Note: the PDK is modified. The flow below ran on ASAP7 with modified .lib files, in which the cells' delays, pin capacitances and power were randomly rescaled. The results are therefore not those of the original ASAP7. The other PDK files (.lef, .gds, wire RC) are unchanged.

`config.mk`:
```
export PLATFORM = asap7
export DESIGN_NAME = seq_det_param
export DESIGN_NICKNAME = d
export VERILOG_FILES = /design/src/rtl/seq_det_pkg.sv /design/src/rtl/seq_det_sat_cnt.sv /design/src/rtl/seq_det_param.sv
export SDC_FILE = /design/constraint.sdc
export NUM_CORES = 1
export LEC_CHECK = 0
export ABC_AREA = 1
export BC_NLDM_LIB_FILES = /design/modified/asap7sc7p5t_AO_RVT_FF_nldm_211120.lib /design/modified/asap7sc7p5t_INVBUF_RVT_FF_nldm_220122.lib /design/modified/asap7sc7p5t_OA_RVT_FF_nldm_211120.lib /design/modified/asap7sc7p5t_SIMPLE_RVT_FF_nldm_211120.lib /design/modified/asap7sc7p5t_SEQ_RVT_FF_nldm_220123.lib
export BUFFER_PORTS_ARGS = -buffer_cell BUFx2_ASAP7_75t_R
export CAP_MARGIN = 10
export CORE_AREA = 2 2 6.1 6.3
export CORNER = BC
export CTS_CLUSTER_DIAMETER = 20
export DETAILED_ROUTE_END_ITERATION = 16
export DIE_AREA = 0 0 8.1 8.3
export GPL_ROUTABILITY_DRIVEN = 0
export PLACE_DENSITY = 0.78
export RECOVER_POWER = 25
export SLEW_MARGIN = 20
export SYNTH_ARGS = -nofsm -noshare
export SYNTH_HDL_FRONTEND = slang
export SYNTH_SLANG_ARGS = --single-unit
```
`constraint.sdc`:
```
# times in ps, capacitances in fF
create_clock -name ck -period 310 [get_ports ck]
set_input_delay 31 -clock ck [delete_from_list [all_inputs] [get_ports ck]]
set_output_delay 31 -clock ck [all_outputs]
set_load 2 [all_outputs]
```
`src/rtl/seq_det_pkg.sv`:
```
// Shared constants and elaboration-time helpers for the parametrised sequence detector.
package seq_det_pkg;

    localparam int          DEF_PAT_W   = 6;
    localparam logic [15:0] DEF_PATTERN = 16'b101011;
    localparam int          DEF_CNT_W   = 8;

    function automatic int clog2(input int v);
        int r;
        r = 0;
        while ((1 << r) < v) r++;
        return r;
    endfunction

    // Longest proper border of the first k bits of pat (MSB-first, w bits wide).
    function automatic int fail_len(input logic [15:0] pat, input int w, input int k);
        int best;
        bit ok;
        best = 0;
        for (int b = 1; b < k; b++) begin
            ok = 1'b1;
            for (int i = 0; i < b; i++) begin
                if (pat[w-1-i] != pat[w-1-(k-b)-i]) ok = 1'b0;
            end
            if (ok) best = b;
        end
        return best;
    endfunction

endpackage

```
`src/rtl/seq_det_sat_cnt.sv`:
```
// Saturating up-counter with synchronous active-high clear; holds at all-ones.
module seq_det_sat_cnt #(
    parameter int W = 8
) (
    input  logic         clk_i,
    input  logic         clr_i,
    input  logic         inc_i,
    output logic [W-1:0] cnt_o
);

    logic [W-1:0] cnt_q;
    logic [W-1:0] cnt_d;

    always_comb begin
        cnt_d = cnt_q;
        if (inc_i && (cnt_q != {W{1'b1}})) cnt_d = cnt_q + 1'b1;
    end

    always_ff @(posedge clk_i) begin
        if (clr_i) cnt_q <= '0;
        else       cnt_q <= cnt_d;
    end

    assign cnt_o = cnt_q;

endmodule

```
`src/rtl/seq_det_param.sv`:
```
// Moore serial pattern detector with elaboration-time KMP transition table.
// Optional hit counter built only when SEQ_DET_CNT_EN is defined; otherwise cnt is tied to 0.
module seq_det_param
    import seq_det_pkg::*;
#(
    parameter int               PAT_W   = DEF_PAT_W,
    parameter logic [PAT_W-1:0] PATTERN = PAT_W'(DEF_PATTERN),
    parameter int               CNT_W   = DEF_CNT_W
) (
    input  logic                        ck,
    input  logic                        rs,
    input  logic                        s,
    input  logic                        s_vld,
    input  logic                        ovl,
    output logic [clog2(PAT_W+1)-1:0]   st,
    output logic                        y,
    output logic [CNT_W-1:0]            cnt
);

    localparam int SW = clog2(PAT_W + 1);
    localparam int TW = (PAT_W + 1) * SW;

    if (PAT_W < 2 || PAT_W > 16) begin : g_bad_pat_w
        $fatal(1, "seq_det_param: PAT_W=%0d outside 2..16", PAT_W);
    end
    if (CNT_W < 1 || CNT_W > 16) begin : g_bad_cnt_w
        $fatal(1, "seq_det_param: CNT_W=%0d outside 1..16", CNT_W);
    end

    // Follow failure links until bit b extends a prefix or we fall to state 0.
    function automatic int delta(input int k0, input logic b);
        int  k;
        int  r;
        bit  done;
        k    = k0;
        r    = 0;
        done = 1'b0;
        for (int it = 0; it <= PAT_W + 1; it++) begin
            if (!done) begin
                if (k < PAT_W && b == PATTERN[PAT_W-1-k]) begin
                    r    = k + 1;
                    done = 1'b1;
                end else if (k == 0) begin
                    r    = 0;
                    done = 1'b1;
                end else begin
                    k = fail_len(16'(PATTERN), PAT_W, k);
                end
            end
        end
        return r;
    endfunction

    function automatic logic [TW-1:0] build_tbl(input logic b);
        logic [TW-1:0] t;
        t = '0;
        for (int k = 0; k <= PAT_W; k++) t[k*SW +: SW] = SW'(delta(k, b));
        return t;
    endfunction

    // Entry k holds the next state from state k; entry PAT_W is the overlapping exit.
    localparam logic [TW-1:0] NXT0 = build_tbl(1'b0);
    localparam logic [TW-1:0] NXT1 = build_tbl(1'b1);
    localparam logic [SW-1:0] ST_FULL = SW'(PAT_W);

    logic [SW-1:0] st_q;
    logic [SW-1:0] st_d;

    always_comb begin
        st_d = st_q;
        if (s_vld) begin
            if (st_q == ST_FULL && !ovl) st_d = s ? NXT1[SW-1:0] : NXT0[SW-1:0];
            else                         st_d = s ? NXT1[int'(st_q)*SW +: SW]
                                                  : NXT0[int'(st_q)*SW +: SW];
        end
    end

    always_ff @(posedge ck) begin
        if (rs) st_q <= '0;
        else    st_q <= st_d;
    end

    assign st = st_q;
    assign y  = (st_q == ST_FULL);

`ifdef SEQ_DET_CNT_EN
    logic hit;
    assign hit = s_vld && (st_d == ST_FULL);

    seq_det_sat_cnt #(.W(CNT_W)) u_cnt (
        .clk_i (ck),
        .clr_i (rs),
        .inc_i (hit),
        .cnt_o (cnt)
    );
`else
    assign cnt = '0;
`endif

endmodule

```
`asap7_excerpts/config.mk`:
```
# From asap7/config.mk (excerpt)
# A value set with ?= is a default, which the design's own settings replace.
export DONT_USE_CELLS          = *x1p*_ASAP7* *xp*_ASAP7*
export DONT_USE_CELLS          += SDF* ICG*
export MIN_ROUTING_LAYER       ?= M2
export MIN_CLK_ROUTING_LAYER   ?= M4
export MAX_ROUTING_LAYER       ?= M7
```
`asap7_excerpts/tech.lef`:
```
# From asap7/lef/asap7_tech_1x_201209.lef (excerpt)
LAYER M1
  TYPE ROUTING ;
  DIRECTION VERTICAL ;
  PITCH 0.036 ;
  WIDTH 0.018 ;
END M1
LAYER M2
  TYPE ROUTING ;
  DIRECTION HORIZONTAL ;
  WIDTH 0.018 ;
  PITCH 0.045 0.036 ;
END M2
LAYER M3
  TYPE ROUTING ;
  DIRECTION VERTICAL ;
  PITCH 0.036 ;
  WIDTH 0.018 ;
END M3
LAYER M4
  TYPE ROUTING ;
  DIRECTION HORIZONTAL ;
  PITCH 0.048 ;
  WIDTH 0.024 ;
END M4
LAYER M5
  TYPE ROUTING ;
  DIRECTION VERTICAL ;
  PITCH 0.048 ;
  WIDTH 0.024 ;
END M5
LAYER M6
  TYPE ROUTING ;
  DIRECTION HORIZONTAL ;
  PITCH 0.064 ;
  WIDTH 0.032 ;
END M6
LAYER M7
  TYPE ROUTING ;
  DIRECTION VERTICAL ;
  PITCH 0.064 ;
  WIDTH 0.032 ;
  TYPE ROUTING ;
  DIRECTION VERTICAL ;
END M7
# From asap7/lef/asap7sc7p5t_28_R_1x_220121a.lef (excerpt)
SITE asap7sc7p5t
  CLASS CORE ;
  SIZE 0.054 BY 0.270 ;
END asap7sc7p5t
```
`asap7_excerpts/setRC.tcl`:
```
# From asap7/setRC.tcl (excerpt)
# Resistance in kohm and capacitance in fF, per um of wire. Final timing uses extracted values instead.
set_layer_rc -layer M2 -resistance 4.62311E-02 -capacitance 1.84542E-01
set_layer_rc -layer M3 -resistance 3.63251E-02 -capacitance 1.53955E-01
set_layer_rc -layer M4 -resistance 2.03083E-02 -capacitance 1.89434E-01
set_layer_rc -layer M5 -resistance 1.93005E-02 -capacitance 1.71593E-01
set_layer_rc -layer M6 -resistance 1.18619E-02 -capacitance 1.76146E-01
set_layer_rc -layer M7 -resistance 1.25311E-02 -capacitance 1.47030E-01
set_wire_rc -signal -resistance 3.23151E-02 -capacitance 1.73323E-01
set_wire_rc -clock -resistance 5.13971E-02 -capacitance 1.44549E-01
```
`asap7_excerpts/modified/cells.lib`:
```
/* modified .lib (not the original values) */
/* Excerpt of the modified library that the flow read. It holds, for a selection of cell families,
   the type with the most total area after synthesis of the first run. It also covers part of the
   worst setup path after synthesis of the first run. Some of that path's arcs have their delay
   table, with only the index points near the path's slews and loads. The other tables are samples,
   cut to their first index points. Units and nominal conditions, the same in each file, are given
   once. Other cells, attributes and tables are omitted. */
/* /design/modified/asap7sc7p5t_AO_RVT_FF_nldm_211120.lib (modified) */
library (asap7sc7p5t_AO_RVT_FF_nldm_211120) {
  delay_model : table_lookup;
  capacitive_load_unit (1,ff);
  leakage_power_unit : "1pW";
  time_unit : "1ps";
  voltage_unit : "1V";
  nom_voltage : 0.77;
  lu_table_template (delay_template_7x7_x1) {
    variable_1 : input_net_transition;
    variable_2 : total_output_net_capacitance;
  }
  cell (AOI21x1_ASAP7_75t_R) {
    area : 0.11664;
    leakage_power () {
      value : 87.256;
    }
    pin (Y) {
      direction : output;
      function : "(!A1 * !B) + (!A2 * !B)";
      max_capacitance : 23.04;
      timing () {
        related_pin : "A1";
        timing_sense : negative_unate;
        timing_type : combinational;
        cell_rise (delay_template_7x7_x1) {
          index_1 ("5, 10, 20");
          index_2 ("0.36, 0.72");
          values ( \
            "4.47611, 5.25328", \
            "5.18126, 6.04524", \
            "6.14603, 7.14086" \
          );
        }
      }
    }
    pin (A1) {
      direction : input;
      capacitance : 1.32658;
    }
    pin (A2) {
      direction : input;
      capacitance : 1.16605;
    }
    pin (B) {
      direction : input;
      capacitance : 1.32853;
    }
  }
}
/* /design/modified/asap7sc7p5t_INVBUF_RVT_FF_nldm_220122.lib (modified) */
library (asap7sc7p5t_INVBUF_RVT_FF_nldm_211120) {
  lu_table_template (delay_template_7x7_x1) {
    variable_1 : input_net_transition;
    variable_2 : total_output_net_capacitance;
  }
  cell (BUFx2_ASAP7_75t_R) {
    area : 0.0729;
    leakage_power () {
      value : 132.207;
    }
    pin (Y) {
      direction : output;
      function : "A";
      max_capacitance : 92.16;
    }
    pin (A) {
      direction : input;
      capacitance : 0.611665;
    }
  }
  cell (BUFx6f_ASAP7_75t_R) {
    area : 0.1458;
    pin (Y) {
      direction : output;
      function : "A";
      max_capacitance : 184.32;
      timing () {
        related_pin : "A";
        timing_sense : positive_unate;
        timing_type : combinational;
        cell_rise (delay_template_7x7_x1) {
          index_1 ("10, 20");
          index_2 ("5.76, 11.52, 23.04");
          values ( \
            "9.38945, 11.2822, 14.7877", \
            "11.0501, 12.9511, 16.4778" \
          );
        }
      }
    }
    pin (A) {
      direction : input;
      capacitance : 1.41315;
    }
  }
  cell (INVx1_ASAP7_75t_R) {
    area : 0.04374;
    leakage_power () {
      value : 36.204;
    }
    pin (Y) {
      direction : output;
      function : "!A";
      max_capacitance : 46.08;
    }
    pin (A) {
      direction : input;
      capacitance : 0.758925;
    }
  }
  cell (INVx4_ASAP7_75t_R) {
    area : 0.08748;
    pin (Y) {
      direction : output;
      function : "!A";
      max_capacitance : 184.32;
      timing () {
        related_pin : "A";
        timing_sense : negative_unate;
        timing_type : combinational;
        cell_fall (delay_template_7x7_x1) {
          index_1 ("5, 10");
          index_2 ("2.88, 5.76");
          values ( \
            "3.56389, 4.92221", \
            "4.42512, 6.10788" \
          );
        }
      }
    }
    pin (A) {
      direction : input;
      capacitance : 2.87856;
    }
  }
}
/* /design/modified/asap7sc7p5t_OA_RVT_FF_nldm_211120.lib (modified) */
library (asap7sc7p5t_OA_RVT_FF_nldm_211120) {
  lu_table_template (delay_template_7x7_x1) {
    variable_1 : input_net_transition;
    variable_2 : total_output_net_capacitance;
  }
  power_lut_template (power_template_7x7_x1) {
    variable_1 : input_transition_time;
    variable_2 : total_output_net_capacitance;
  }
  cell (OAI21x1_ASAP7_75t_R) {
    area : 0.11664;
    leakage_power () {
      value : 195.97;
    }
    pin (Y) {
      direction : output;
      function : "(!A1 * !A2) + (!B)";
      max_capacitance : 46.08;
      timing () {
        related_pin : "A2";
        timing_sense : negative_unate;
        timing_type : combinational;
        cell_rise (delay_template_7x7_x1) {
          index_1 ("5, 10");
          index_2 ("0.72, 1.44, 2.88");
          values ( \
            "5.25952, 6.55528, 9.10393", \
            "6.06989, 7.38403, 9.944" \
          );
        }
      }
      internal_power () {
        related_pin : "B";
        when : "(!A1 * A2)";
        rise_power (power_template_7x7_x1) {
          index_1 ("5, 10");
          index_2 ("0.72, 1.44, 2.88");
          values ( \
            "0.591797, 0.60324, 0.619155", \
            "0.578087, 0.584992, 0.599582" \
          );
        }
      }
    }
    pin (A1) {
      direction : input;
      capacitance : 1.18964;
    }
    pin (A2) {
      direction : input;
      capacitance : 1.03576;
    }
    pin (B) {
      direction : input;
      capacitance : 1.32373;
    }
  }
}
/* /design/modified/asap7sc7p5t_SIMPLE_RVT_FF_nldm_211120.lib (modified) */
library (asap7sc7p5t_SIMPLE_RVT_FF_nldm_250407) {
  lu_table_template (delay_template_7x7) {
    variable_1 : input_net_transition;
    variable_2 : total_output_net_capacitance;
  }
  power_lut_template (power_template_7x7) {
    variable_1 : input_transition_time;
    variable_2 : total_output_net_capacitance;
  }
  cell (AND2x2_ASAP7_75t_R) {
    area : 0.08748;
    cell_leakage_power : 163.587;
    leakage_power () {
      value : 163.587;
    }
    pin (Y) {
      direction : output;
      function : "(A * B)";
      max_capacitance : 92.16;
    }
    pin (A) {
      direction : input;
      capacitance : 0.582493;
    }
    pin (B) {
      direction : input;
      capacitance : 0.594321;
    }
  }
  cell (AND3x1_ASAP7_75t_R) {
    area : 0.08748;
    pin (Y) {
      direction : output;
      function : "(A * B * C)";
      max_capacitance : 46.08;
      timing () {
        related_pin : "B";
        timing_sense : positive_unate;
        timing_type : combinational;
        cell_rise (delay_template_7x7) {
          index_1 ("5, 10");
          index_2 ("0.72, 1.44");
          values ( \
            "13.5857, 15.6954", \
            "14.3521, 16.4556" \
          );
        }
      }
    }
    pin (A) {
      direction : input;
      capacitance : 0.672922;
    }
    pin (B) {
      direction : input;
      capacitance : 0.63082;
    }
    pin (C) {
      direction : input;
      capacitance : 0.66478;
    }
  }
  cell (NAND2x1_ASAP7_75t_R) {
    area : 0.08748;
    cell_leakage_power : 161.38;
    leakage_power () {
      value : 161.38;
    }
    pin (Y) {
      direction : output;
      function : "(!A) + (!B)";
      max_capacitance : 46.08;
      timing () {
        related_pin : "B";
        timing_sense : negative_unate;
        timing_type : combinational;
        cell_fall (delay_template_7x7) {
          index_1 ("10, 20");
          index_2 ("1.44, 2.88");
          values ( \
            "9.09294, 12.505", \
            "11.2533, 15.6209" \
          );
        }
      }
    }
    pin (A) {
      direction : input;
      capacitance : 1.21925;
    }
    pin (B) {
      direction : input;
      capacitance : 1.22102;
    }
  }
  cell (NOR2x1_ASAP7_75t_R) {
    area : 0.08748;
    cell_leakage_power : 55.9649;
    leakage_power () {
      value : 55.9649;
    }
    pin (Y) {
      direction : output;
      function : "(!A * !B)";
      max_capacitance : 46.08;
      timing () {
        related_pin : "B";
        timing_sense : negative_unate;
        timing_type : combinational;
        cell_rise (delay_template_7x7) {
          index_1 ("10, 20");
          index_2 ("1.44, 2.88");
          values ( \
            "9.0529, 12.7159", \
            "11.4264, 15.7137" \
          );
        }
      }
      internal_power () {
        related_pin : "B";
        rise_power (power_template_7x7) {
          index_1 ("5, 10");
          index_2 ("0.72, 1.44");
          values ( \
            "0.722643, 0.739344", \
            "0.704076, 0.717925" \
          );
        }
      }
    }
    pin (A) {
      direction : input;
      capacitance : 1.22017;
    }
    pin (B) {
      direction : input;
      capacitance : 1.23669;
    }
  }
  cell (TIELOx1_ASAP7_75t_R) {
    area : 0.04374;
    cell_leakage_power : 2.99402;
    leakage_power () {
      value : 2.99402;
    }
    pin (L) {
      direction : output;
      function : "0";
    }
  }
  cell (XOR2x2_ASAP7_75t_R) {
    area : 0.16038;
    cell_leakage_power : 302.822;
    leakage_power () {
      value : 302.822;
    }
    pin (Y) {
      direction : output;
      function : "(A * !B) + (!A * B)";
      max_capacitance : 92.16;
      timing () {
        related_pin : "A";
        timing_sense : non_unate;
        timing_type : combinational;
        cell_rise (delay_template_7x7) {
          index_1 ("5, 10, 20");
          index_2 ("1.44, 2.88");
          values ( \
            "18.7767, 20.8782", \
            "19.9694, 22.0742", \
            "22.0438, 24.1503" \
          );
        }
      }
    }
    pin (A) {
      direction : input;
      capacitance : 1.29457;
    }
    pin (B) {
      direction : input;
      capacitance : 1.40626;
    }
  }
}
/* /design/modified/asap7sc7p5t_SEQ_RVT_FF_nldm_220123.lib (modified) */
library (asap7sc7p5t_SEQ_RVT_FF_nldm_220123) {
  lu_table_template (delay_template_7x7) {
    variable_1 : input_net_transition;
    variable_2 : total_output_net_capacitance;
  }
  power_lut_template (passive_power_template_7x1) {
    variable_1 : input_transition_time;
  }
  cell (DFFHQNx1_ASAP7_75t_R) {
    area : 0.2916;
    leakage_power () {
      value : 250.159;
    }
    pin (QN) {
      direction : output;
      function : "IQN";
      max_capacitance : 46.08;
      timing () {
        related_pin : "CLK";
        timing_sense : non_unate;
        timing_type : rising_edge;
        cell_fall (delay_template_7x7) {
          index_1 ("5, 10, 20");
          index_2 ("2.88, 5.76");
          values ( \
            "42.8125, 51.9383", \
            "44.3879, 53.5126", \
            "47.179, 56.3068" \
          );
        }
      }
    }
    pin (CLK) {
      direction : input;
      capacitance : 0.631632;
      internal_power () {
        when : "(!D * !QN)";
        fall_power (passive_power_template_7x1) {
          index_1 ("5, 10, 20");
          values ( \
            "0.883225, 0.876096, 0.86975" \
          );
        }
      }
    }
    pin (D) {
      direction : input;
      capacitance : 0.751833;
    }
    ff (IQN,IQNN) {
      clocked_on : "CLK";
      next_state : "!D";
    }
  }
}
```
Results with the modified .lib:
# ---- Use of the excerpt's cells after synthesis of the first run
# cell_type n area_um2
set synth_cell_usage {}
lappend synth_cell_usage {DFFHQNx1 8 2.333}
lappend synth_cell_usage {OAI21x1 12 1.400}
lappend synth_cell_usage {NOR2x1 10 0.875}
lappend synth_cell_usage {BUFx2 8 0.583}
lappend synth_cell_usage {INVx1 13 0.569}
lappend synth_cell_usage {INVx4 3 0.262}
lappend synth_cell_usage {AOI21x1 2 0.233}
lappend synth_cell_usage {AND2x2 2 0.175}
lappend synth_cell_usage {NAND2x1 2 0.175}
lappend synth_cell_usage {XOR2x2 1 0.160}
lappend synth_cell_usage {BUFx6f 1 0.146}
lappend synth_cell_usage {AND3x1 1 0.087}
lappend synth_cell_usage {TIELOx1 1 0.044}
lappend synth_cell_usage {{other types (6)} 6 0.656}
lappend synth_cell_usage {{all cells} 70 7.698}

# ---- Worst setup path after synthesis of the first run, arc by arc
# Ideal clock, no wire load.
dict set report synth_path_start {
  path_kind {register to register}
  launch_clk_at_ps 0.0
}
# cell_type pins edges input_transition_ps fanout output_load_fF arc_delay_ps t_out_ps
set synth_path_arcs {}
lappend synth_path_arcs {DFFHQNx1 {CLK -> QN} {rise -> fall} 0.0 2 4.11 45.1 45.1}
lappend synth_path_arcs {INVx4 {A -> Y} {fall -> rise} 31.4 3 3.26 8.1 53.2}
lappend synth_path_arcs {AND3x1 {B -> Y} {rise -> rise} 9.7 1 1.41 16.3 69.6}
lappend synth_path_arcs {BUFx6f {A -> Y} {rise -> rise} 10.9 4 7.21 10.0 79.6}
lappend synth_path_arcs {INVx4 {A -> Y} {rise -> fall} 6.9 2 1.63 3.2 82.8}
lappend synth_path_arcs {OAI21x1 {A2 -> Y} {fall -> rise} 3.2 2 2.19 7.6 90.4}
lappend synth_path_arcs {NAND2x1 {B -> Y} {rise -> fall} 12.5 2 2.41 12.1 102.5}
lappend synth_path_arcs {NOR2x1 {B -> Y} {fall -> rise} 16.7 2 1.95 12.1 114.6}
lappend synth_path_arcs {INVx1 {A -> Y} {rise -> fall} 16.2 1 1.04 6.2 120.8}
lappend synth_path_arcs {OAI21x1 {A2 -> Y} {fall -> rise} 7.3 1 0.75 5.7 126.5}
dict set report synth_path_end {
  t_arrival_ps 126.5
  required_time_ps 294.4
  setup_slack_ps 167.9
}

Results with the modified .lib:
==> reports/results.txt, run 1 <==
The final net count was 85. The run gives 3 as the total clock buffers created by CTS. The run gives 0.9829 ps as the worst-case clock skew. The XOR/XNOR share of the synthesized area is 0.02083, and the M4 track demand over resource in global routing is 0.01380.

For the final setup violation count, the log shows 0. The unique cell type count in the Yosys netlist was 19. The flow ran to the end, and the final reports show no timing, DRC or antenna violations.

The floorplan die width works out to 8.100 um. The floorplan step set the die height to 8.300 um. Counting along the longest clock path gives a buffer depth of 2.

The average instance in the mapped netlist occupies 0.1100 um2. The power per cell area was 11320 nW/um2; the total routing resource utilization after global routing was 0.02474. The clock transition at the registers of the reported paths was 8 ps. Using the TritonRoute via totals, the vias-per-cell ratio works out to 4.315.

The critical path start-end classification was reg -> reg. The final-report max-slew violation count is 0, and the detailed-route via count is 466. The first detailed-routing pass ran for 2 iterations. The post-synthesis share of cell area spent on and, or, nand and nor gates came out at 0.1856. The core outline area was 16.18 um2.

The die covers 67.23 um2. The later pin in the worst-skew pair is clocked with a latency of 18 ps. In the final timing run, aggregate negative setup slack is 0 ps. For this run, the top clock speed supported by timing is 6852 MHz. For the maximum level of the CTS H-tree, the log shows 1. Signal arrival time at the worst endpoint: 154 ps. The adder-cell share of the synthesized area is 0. Sorting the synthesized cells by how often they occur yields INVx1_ASAP7_75t_R, OAI21x1_ASAP7_75t_R, NOR2x1_ASAP7_75t_R, BUFx2_ASAP7_75t_R, DFFHQNx1_ASAP7_75t_R. Setup slack on the worst reg-to-reg path comes out at 164 ps.

Yosys instantiated no cell more often than INVx1_ASAP7_75t_R. The combined area of all synthesized cells was 7.698 um2. The synthesized-area fraction occupied by ao, oa, aoi and oai cells was 0.2595. The worst setup path is captured at a flop. TritonCTS built the clock tree. Synthesis handed over a netlist of 70 instances. The number of nets with antenna violations after routing was 0. The logs give 0 for the number of DRC violations after detailed routing and 164.1 ps for the smallest setup slack after layout.

Share of cells above drive strength 1: 0.2564. For the M3 routing resource usage after global routing, the log shows 0.05060. Overall power consumption after layout is estimated at 0.1000 mW. The first global-routing pass estimated 203 um of wire. The share of flip-flops with an asynchronous set or reset after synthesis is 0. The minimum setup slack after placement was 161.2 ps. For the final global-route overflow total, the log shows 0. In the post-synthesis netlist, the biggest area contributors are DFFHQNx1_ASAP7_75t_R, OAI21x1_ASAP7_75t_R, NOR2x1_ASAP7_75t_R, BUFx2_ASAP7_75t_R, INVx1_ASAP7_75t_R.

After clock tree synthesis, the setup repair step added 0 buffers. The root buffer cell chosen for the clock tree is BUFx2_ASAP7_75t_R. The number of hold buffers added after CTS was 0. The critical path startpoint category is a flop. Number of cell rows: 15. By area, the combinational part of the netlist is dominated by compound AO/OA/AOI/OAI gates. The number of hold violations in the final report is 0, and the stage delay of the slowest cell on the critical path is 48 ps. The slew at the pin closest to its max-slew limit was 36.49 ps. The signal on the critical path passes through INVx4, AND3x1, INVx4, OAI21x1, NAND2x1, NOR2x1, INVx1, OAI21x1. The register area share after synthesis came out at 0.3030. Entering global routing, the biggest net connects 8 pins. On the critical path, the stage with the largest delay is an instance of DFFHQNx1_ASAP7_75t_R.

For the relative slew slack, the log shows 0.8860. The count of input and output buffers came out at 8. The final clock period utilization by the worst path came out at 0.4708.

The wire length after detailed routing was 122 um. The area growth from synthesis to layout is 14.78%. After synthesis the netlist holds a flip-flop and latch count of 8. Counting every sink on the clock net gives 8. Across the VDD grid, the largest voltage drop is 1745 uV. The repair_antennas step left the layout with diodes totalling 0.

The run gives 1 as the warning count from the yosys run. Setup repair after global routing left no endpoint under its margin. The M2 usage was 0.04039; the required time at the endpoint of the critical path was 318 ps. Summed over all nets, the half-perimeter wirelength after detailed placement is 114.4 um.

The DRC violation total after the first TritonRoute iteration is 4, and the number of gates given a new drive strength after cts is 0. The run gives 0.5459 as the final cell utilization of the core. The time the final worst path needs with I/O delays and setup was 145.9 ps.

The synthesized design spends more area on one cell type than any other, namely DFFHQNx1_ASAP7_75t_R. The tools report the count of maximum capacitance violations as 0. The number of I/O pins was 17; the area share of the largest cell type after synthesis was 0.3030.

The most used flip-flop cell after synthesis was DFFHQNx1_ASAP7_75t_R. The run gives 0.4757 as the initial cell density of the core. Highest net fanout along the worst path: 4. For the via count of the first global-routing pass, the log shows 490.

Layer carrying the most global-route usage: M3. After detailed routing, the average wire length per cell comes to 1.130 um. The analysis attributes to cell leakage a power of 7.752 nW. The min-delay analysis places its worst path in the category in -> reg.
-- critical path, delay by kind of cell (launching register included) --
kind,cells,cell delay (ps)
compound gates,2,14
buf+inv,3,19
flops,1,48
simple gates,3,52
-- where the power goes --
part           switching (mW)  internal (mW)  leakage [nW]
combinational          0.0101        0.00640          5.45
sequential            0.00128         0.0500          2.11
clock                  0.0145         0.0177         0.198
-- kinds of logic after synthesis --
logic type,Yosys count
other cells,1
buf+inv,27
compound gates,17
simple gates,16
flops,8
xor+xnor,1
-- stage by stage --
step / hold slack [ps] / instances / area (um2)
3_3_place_gp: 38.98 / 105 / 8.617
6_report: 19.35 / 108 / 8.835
5_1_grt: 19.12 / 108 / 8.835
4_1_cts: 18.94 / 108 / 8.835
2_1_floorplan: 28.75 / 77 / 8.004
3_5_place_dp: 38.84 / 105 / 8.617
-- layer usage --
| layer | vias up | routed length, um |
|---|---|---|
| M4 | 15 | 9 |
| M3 | 22 | 61 |
| M2 | 218 | 42 |
| M1 | 211 | - |
| M7 | - | 0 |
| M6 | 0 | 0 |
| M5 | 0 | 10 |
-- placed cells by master, fill, tap and decap left out, drive strengths merged, types with 2 or more instances in the layout --
cell type	synthesis	final
NOR2	10	10
INV	17	17
NAND2	2	2
TIELO	1	8
DFFHQN	8	8
AND2	2	2
BUF	10	11
OAI21	12	12
AOI21	2	2
-- final cells by class --
| type | instances | area, um2 |
|---|---|---|
| Clock buffer | 3 | 0.2187 |
| Fill cell | 91 | 7.348 |
| Inverter | 17 | 0.8894 |
| Multi-Input combinational cell | 34 | 3.587 |
| Sequential cell | 8 | 2.333 |
| Tap cell | 30 | 0.8748 |
| Tie cell | 8 | 0.3499 |
| Timing Repair Buffer | 8 | 0.5832 |
-- final timing paths --
path / depth (start not counted) / startpoint / to
max: 8 / st[1]$_SDFFE_PP0P_ / flop
min reg2reg: 3 / flop / flop
max reg2reg: 8 / st[1]$_SDFFE_PP0P_ / flop
min: 2 / rs / flop
No activity file was read; power rests on OpenSTA's default activity.
==> run 2, diff against run 1 <==
- ABC_AREA: 1 -> 0
- PLACE_DENSITY: 0.78 -> 0.75
- clock period: 310 -> 125 ps (I/O delays scaled with it)
Results with the modified .lib:
==> run 2 against run 1 <==
Against the previous run:
- the run now ends with negative setup slack unresolved
- via count up 9.0%
- fmax rose by 0.30%
- final area grew 9.6%
- clock skew is 0.13 ps lower
==> reports/results.txt, run 2 <==
Leaving out fill and tap cells, the most frequent cells in the layout are BUFx3_ASAP7_75t_R, BUFx2_ASAP7_75t_R, DFFHQNx1_ASAP7_75t_R, TIELOx1_ASAP7_75t_R, INVx1_ASAP7_75t_R. At the end of the flow, the number of nets in the layout was 88. After clock tree synthesis, the clock-pin slew on the worst setup and hold paths is 8 ps. Root buffer cell: BUFx2_ASAP7_75t_R. The smallest setup slack after layout came out at -20.50 ps.

The M4 track demand over resource in global routing was 0.01740; the synthesized flop and latch total was 8. The clock net in this run drives a total of 8 sinks. The post-synthesis share of cell area spent on and, or, nand and nor gates works out to 0.2563. The count of input and output buffers was 8. Setup violations remaining at the end of the flow were counted as 8.

At the pin with the least slew margin, the transition time is 23.05 ps. The logs give 0.03368 for the M2 usage and 154 ps for the signal arrival time at the worst endpoint. In the synthesized netlist, the cells that appear most often are BUFx2_ASAP7_75t_R, DFFHQNx1_ASAP7_75t_R, INVx1_ASAP7_75t_R, NOR2x1_ASAP7_75t_R. The relative slew slack is 0.9280, and the floorplan die width is 8.100 um. Warning count from the yosys run: 1. The worst register-to-register path begins at st[2]$_SDFFE_PP0P_.

The number of antenna diodes in the final layout is 0. The area share of the largest cell type after synthesis came out at 0.3361. For this block, the routed nets add up to 139 um of wire. The first TritonRoute pass finished after 2 iterations.

For the total chip power, the log shows 0.2435 mW. Yosys instantiated no cell more often than BUFx2_ASAP7_75t_R. The worst-case IR drop observed on VDD is 3981 uV.

The via count of the first global-routing pass was 503; the maximum level of the CTS H-tree was 1. The most used flip-flop cell after synthesis was DFFHQNx1_ASAP7_75t_R. The tool flagged a number of max-cap violations equal to 0.

STA puts the critical path data required time at 134 ps. For this block, the via count after detailed routing is 508. Across the routed clock network, the largest skew measured is 0.8494 ps. The worst hold path begins at rs. The post-synthesis area per instance works out to 0.1218 um2. TritonCTS built the clock tree. The run gives 15 as the number of cell rows.

The share of flip-flops with an asynchronous set or reset after synthesis was 0. Dividing the detail-routed wire length by the instance count gives 1.252 um. The logs give 0 for the final-report max-slew violation count and 111 for the final non-filler cell total. The synthesized netlist contains 22 unique library cells.

The core outline area is 16.18 um2. The first-pass GRT wire length is 212 um. The latest clock arrival within the worst-skew pair was 18 ps; the setup slack on the worst flop-to-flop path was -20 ps. The run finished, with violations left.

Using the TritonRoute via totals, the vias-per-cell ratio works out to 4.577. The run gives 6.940 um2 as the combined area of all synthesized cells. After detailed routing, the number of remaining DRC violations is 0.

Measured in cells, the most critical reg-to-reg path has a length of 5. The tools report the final cell utilization of the core as 0.5982. Pin placement for this block handled 17 I/O pins. In this run the remaining antenna-violating nets after routing total 0.

Of all nets on the critical path, the largest fanout is 2. The smallest clock period supported by the final layout is computed as 145.5 ps. The tightest min-delay check is of the in -> reg type.

The floorplan step set the die height to 8.300 um. For the register area share after synthesis, the log shows 0.3361. The tools report the critical path capture point type as a flop. Dividing total power by cell area gives a power density of 25150 nW/um2. Pin count of the biggest net entering global routing: 7.

The main combinational cell family by area after synthesis is simple AND/OR/NAND/NOR gates. The synthesis-to-layout area growth was 39.50%. The logs give 5 for the DRC violation total after the first TritonRoute iteration and 3 for the total clock buffers created by CTS.

Once detailed placement completed, the half-perimeter wirelength came to 119.7 um. The critical path startpoint category was a flop. The XOR/XNOR share of the synthesized area was 0. Summed over all failing endpoints, the final setup total negative slack is -110.9 ps. The share of cells above drive strength 1 is 0.5185, and the M3 routing resource usage after global routing is 0.06175. The final reports fail on negative setup slack. The tools report the number of instances in the placed design as 106. The tools report the number of hold violations in the final report as 0. The tools report the layout filler cell count as 88. For this run the aggregate overflow at the end of global routing stands at 0. The layer carrying the most global-route usage is M3. The cell count after synthesis came out at 57. The static leakage came out at 10.50 nW.

By area the synthesized netlist is led by DFFHQNx1_ASAP7_75t_R, BUFx2_ASAP7_75t_R, NOR2x1_ASAP7_75t_R, AO31x2_ASAP7_75t_R, OA31x2_ASAP7_75t_R. In this run the deepest clock path goes through 2 buffers. The critical path start-end classification was reg -> reg. Of all cell types, the one taking the most synthesized area is DFFHQNx1_ASAP7_75t_R. Adder-cell share of the synthesized area: 0. Full die area: 67.23 um2.

The most frequent standard cell in the layout excluding fill and tap cells is BUFx3_ASAP7_75t_R. The final clock period utilization by the worst path was 1.164. The cell depth of the worst hold path is 3.

Setup repair after global routing could not meet its margin everywhere. The synthesized-area fraction occupied by ao, oa, aoi and oai cells works out to 0.2416. Maximum operating frequency: 6873 MHz. The total routing resource utilization after global routing came out at 0.02673.

The initial cell density of the core came out at 0.4288.
## run 2: cell types whose count changed after synthesis, sizes merged, moves of 2 or more
cell / previous run / this run
NOR2: 10 / 6
OR2: 0 / 2
OAI21: 12 / 0
AO31: 0 / 2
OR3: 0 / 2
OA31: 0 / 2
AND2: 2 / 4
INV: 17 / 8
## run 2: worst max path at each step
stage / from / end
final: st[2]$_SDFFE_PP0P_ / flop
after CTS: st[2]$_SDFFE_PP0P_ / flop
after floorplan: st[2]$_SDFFE_PP0P_ / flop
after detailed placement: st[2]$_SDFFE_PP0P_ / flop
after global routing: st[2]$_SDFFE_PP0P_ / flop
after global placement: st[2]$_SDFFE_PP0P_ / flop
## run 2: critical path, cell delays in order, from the launching register on
cell and delay, ps:
DFFHQNx1_ASAP7_75t_R 39, OR2x2_ASAP7_75t_R 22, OR3x2_ASAP7_75t_R 30, AO31x2_ASAP7_75t_R 14, OR3x1_ASAP7_75t_R 23, AOI21x1_ASAP7_75t_R 7
## run 2: area by class of cell
class | instances | area (um2) | share of cell area
flip-flops and latches | 8 | 2.333 | 0.2410
repair buffers | 24 | 2.027 | 0.2093
well taps | 30 | 0.8748 | 0.09036
clock buffers | 3 | 0.2187 | 0.02259
multi-input cells | 30 | 3.514 | 0.3630
tie cells | 8 | 0.3499 | 0.03614
inverters | 8 | 0.3645 | 0.03765
## run 2: routing by layer
metal	routed length [um]	vias to the layer above
M5	11	0
M7	0	-
M4	12	18
M3	75	28
M2	39	247
M1	-	215
M6	0	0
## run 2: logic make-up after synthesis
family,count (synthesis)
AND/OR/NAND/NOR,19
buffers and inverters,18
AO/OA/AOI/OAI,11
flip-flops,8
other,1
## run 2: metrics by stage
stage	instance area [um2]	hold WS, ps	worst slack (ps)
after floorplan	7.246	6.120	-33.74
after global placement	9.171	16.36	-22.16
after detailed placement	9.171	16.42	-23.50
after CTS	9.652	2.950	-19.65
after global routing	9.681	3.034	-22.52
final	9.681	3.442	-20.50
## run 2: power breakdown
part	internal (mW)	switching [mW]
clock network	0.0439	0.0377
registers	0.121	0.00113
logic	0.0195	0.0200
## run 2: what timing repair did
action	CTS	global route
pin swaps	4	3
setup buffers	2	0
hold buffers	1	0
endpoints found under the setup margin	8	9
hold endpoints to repair	1	0
resized for setup	1	3
gates cloned	0	0
==> run 3, diff against run 2 <==
- SYNTH_HIERARCHICAL: default -> 1
- SYNTH_MINIMUM_KEEP_SIZE: default -> 0
Results with the modified .lib:
==> run 3 against run 2 <==
Against the previous run:
- the run still ends with negative setup slack unresolved
- largest cell class unchanged
- critical path depth did not move
- sequential share of layout area shrank 0.64 points
- utilization up 1.6 points
==> reports/results.txt, run 3 <==
The run finished, with violations left. The final reports fail on negative setup slack. During I/O placement, the number of pins put on the boundary was 17.

The logs give 0.9319 for the relative slew slack and 5405 uV for the worst vdd rail ir drop. The maximum level of the CTS H-tree is 1, and the first-pass GRT wire length is 214 um. Summed over all instances, the cell type with the most area after synthesis is DFFHQNx1_ASAP7_75t_R. The tree built by TritonCTS fans out to 8 sinks. The logs give -23.29 ps for the smallest setup slack after layout and 6743 MHz for the maximum operating frequency. After the last flow step, the layout net total stands at 90. The commonest cells after synthesis are BUFx2_ASAP7_75t_R, DFFHQNx1_ASAP7_75t_R, INVx1_ASAP7_75t_R, NOR2x1_ASAP7_75t_R.

Across all hold checks on the routed design, the worst slack comes to 4.268 ps. The wire length after detailed routing was 141 um; the share of cells above drive strength 1 was 0.5301. For the final routed database, the setup TNS stands at -135.9 ps. The tools report the critical path capture point type as a flop. The combined area of all synthesized cells is 6.940 um2. The tools report the HPWL after detailed placement as 118 um. The multi-input gate area in the final layout is 3.572 um2. Setup repair after global routing could not meet its margin everywhere.

For the number of antenna cells inserted, the log shows 0. By area the synthesized netlist is led by DFFHQNx1_ASAP7_75t_R, BUFx2_ASAP7_75t_R, NOR2x1_ASAP7_75t_R, AO31x2_ASAP7_75t_R, OA31x2_ASAP7_75t_R. The detailed router used layers up to and including M5.

On the worst path, the slowest cell contributes a delay of 40 ps. The power per cell area was 24810 nW/um2; the pin count of the biggest net entering global routing was 7. Setup violations remaining at the end of the flow were counted as 9. Routed length per instance: 1.248 um.

On the critical path, the stage with the largest delay is an instance of DFFHQNx1_ASAP7_75t_R. For the worst setup path, the data required time is 134 ps. For the worst-skew pair, the clock arrives at the later sink with an insertion delay of 18 ps. The most common cell in the synthesized netlist is BUFx2_ASAP7_75t_R. In this run the standard cell core region covers 16.18 um2.

Dividing the synthesized area by the synthesized cell count gives 0.1218 um2. Compared with the post-synthesis result, the final layout area differs by 43.28%. The highest net fanout along the worst path was 3; the initial cell density of the core was 0.4288.

The cell family contributing the most delay on the critical path is simple AND/OR/NAND/NOR gates. The count of input and output buffers was 8. The clock transition at the registers of the reported paths came out at 9 ps.

Measured along the x axis, the die boundary spans 8.100 um. The sequential cell area was 2.333 um2; the static leakage was 10.96 nW. The worst setup path is launched from a flop. Share of flip-flops with an asynchronous set or reset after synthesis: 0. For this run the aggregate overflow at the end of global routing stands at 0.

The synthesized flop and latch total came out at 8. Signal arrival time at the worst endpoint: 157 ps. During synthesis, Yosys emitted a total of 32 warnings. The tools report the final-report max-slew violation count as 0.

Time the final worst path needs with I/O delays and setup: 148.3 ps. The tightest min-delay check is of the in -> reg type. The critical path is of the reg -> reg type. The critical path contains buffers and inverters numbering 0 combined. The floorplan step defined a die boundary enclosing 67.23 um2. The slew at the pin closest to its max-slew limit is 21.79 ps, and the cell depth of the worst hold path is 3.

In the detailed route, the total length drawn on M3 is 68 um. Register area share after synthesis: 0.3361. In this run the clock root is driven by a BUFx2_ASAP7_75t_R. The final clock period utilization by the worst path was 1.186; the number of DRC violations after detailed routing was 0.

The die is 8.300 um tall. Total clock buffers created by CTS: 3. The area share of the largest cell type after synthesis is 0.3361. TritonCTS built the clock tree. The critical path runs through a total of 5 cells.

The logs give 57 for the post-synthesis instance total and 513 for the via count of the first global-routing pass. The routed length on M4 is 11 um. Synthesis instantiated 22 different standard cells from the library. The run gives 519 as the detailed-route via count. The number of cells traversed by the worst register-to-register path came out at 5. The minimum setup slack after placement came out at -24.43 ps. The most used flip-flop cell after synthesis is DFFHQNx1_ASAP7_75t_R.

Max-cap violations in this run came to 0. The run gives 0 as the number of hold violations in the final report. The post-detailed-route via-to-cell ratio came out at 4.593.

The tools report the total routing resource utilization after global routing as 0.02653. Leaving out fill and tap cells, the most frequent cell in the layout is BUFx3_ASAP7_75t_R. Counting along the longest clock path gives a buffer depth of 2. For the number of iterations in the first detailed-routing pass, the log shows 2. For this block, the initial DRC count from the detailed router was 26. The layout filler cell count was 87. In this run the core area contains 15 standard-cell rows. The detail route stage leaves a number of antenna-violating nets equal to 0. For the worst-case clock skew, the log shows 1.215 ps. The signal on the critical path passes through OR2x2, OR3x2, AO31x2, OR3x1, AOI21x1. In the layout the commonest cells are BUFx3_ASAP7_75t_R, BUFx2_ASAP7_75t_R, DFFHQNx1_ASAP7_75t_R, TIELOx1_ASAP7_75t_R, INVx1_ASAP7_75t_R.

The run gives 45 um as the total routed wire length on the M2 layer.
run 3: cell counts after synthesis:
Identical to the previous run, type by type.
run 3: area by class of cell:
type | count | area share
inverters | 8 | 0.03666
clock buffers | 3 | 0.02199
flip-flops and latches | 8 | 0.2346
multi-input cells | 30 | 0.3592
repair buffers | 26 | 0.2243
tie cells | 8 | 0.03519
well taps | 30 | 0.08798
run 3: per-stage QoR:
| stage | instances | total power [mW] | util | area (um2) |
|---|---|---|---|---|
| 6_report | 113 | 0.2467 | 0.6144 | 9.944 |
| 5_1_grt | 113 | 0.2516 | 0.6144 | 9.944 |
| 4_1_cts | 111 | 0.2415 | 0.5937 | 9.608 |
| 3_5_place_dp | 106 | 0.1623 | 0.5667 | 9.171 |
| 3_3_place_gp | 106 | 0.1621 | 0.5667 | 9.171 |
| 2_1_floorplan | 64 | 0.1559 | - | 7.246 |
run 3: logic make-up (layout without fill, tap and decap cells):
logic type      after synthesis  in the layout  synth area share
flops                         8              8            0.3361
buf+inv                      18             37            0.1597
other cells                   1              8          0.006303
compound gates               11             11            0.2416
simple gates                 19             19            0.2563
run 3: routing by layer:
| layer | up-vias | GRT usage |
|---|---|---|
| M1 | 219 | - |
| M3 | 32 | 0.05292 |
| M5 | 0 | 0.02302 |
| M6 | 0 | 0 |
| M2 | 248 | 0.04312 |
| M7 | - | 0 |
| M4 | 20 | 0.01200 |
run 3: final timing paths:
kind	start	to	slack [ps]
worst max-delay path	st[2]$_SDFFE_PP0P_	flop	-23
worst max register to register	st[2]$_SDFFE_PP0P_	flop	-23
worst min-delay path	rs	flop	4
worst min register to register	flop	flop	62
run 3: timing repair:
item	CTS	global route
endpoints found under the hold margin	1	0
setup buffers	1	3
resized for setup	1	4
pin swaps	4	0
hold buffers	1	0
endpoints found under the setup margin	8	8
run 3: power breakdown:
group          switching [mW]  internal [mW]
Clock                  0.0368         0.0439
Combinational          0.0211         0.0225
Sequential            0.00112          0.121
Total                  0.0590          0.188
run 3: tightest hold or removal path, cell delays in order:
cell	delay, ps
BUFx2_ASAP7_75t_R	6
BUFx2_ASAP7_75t_R	10
AOI21x1_ASAP7_75t_R	4
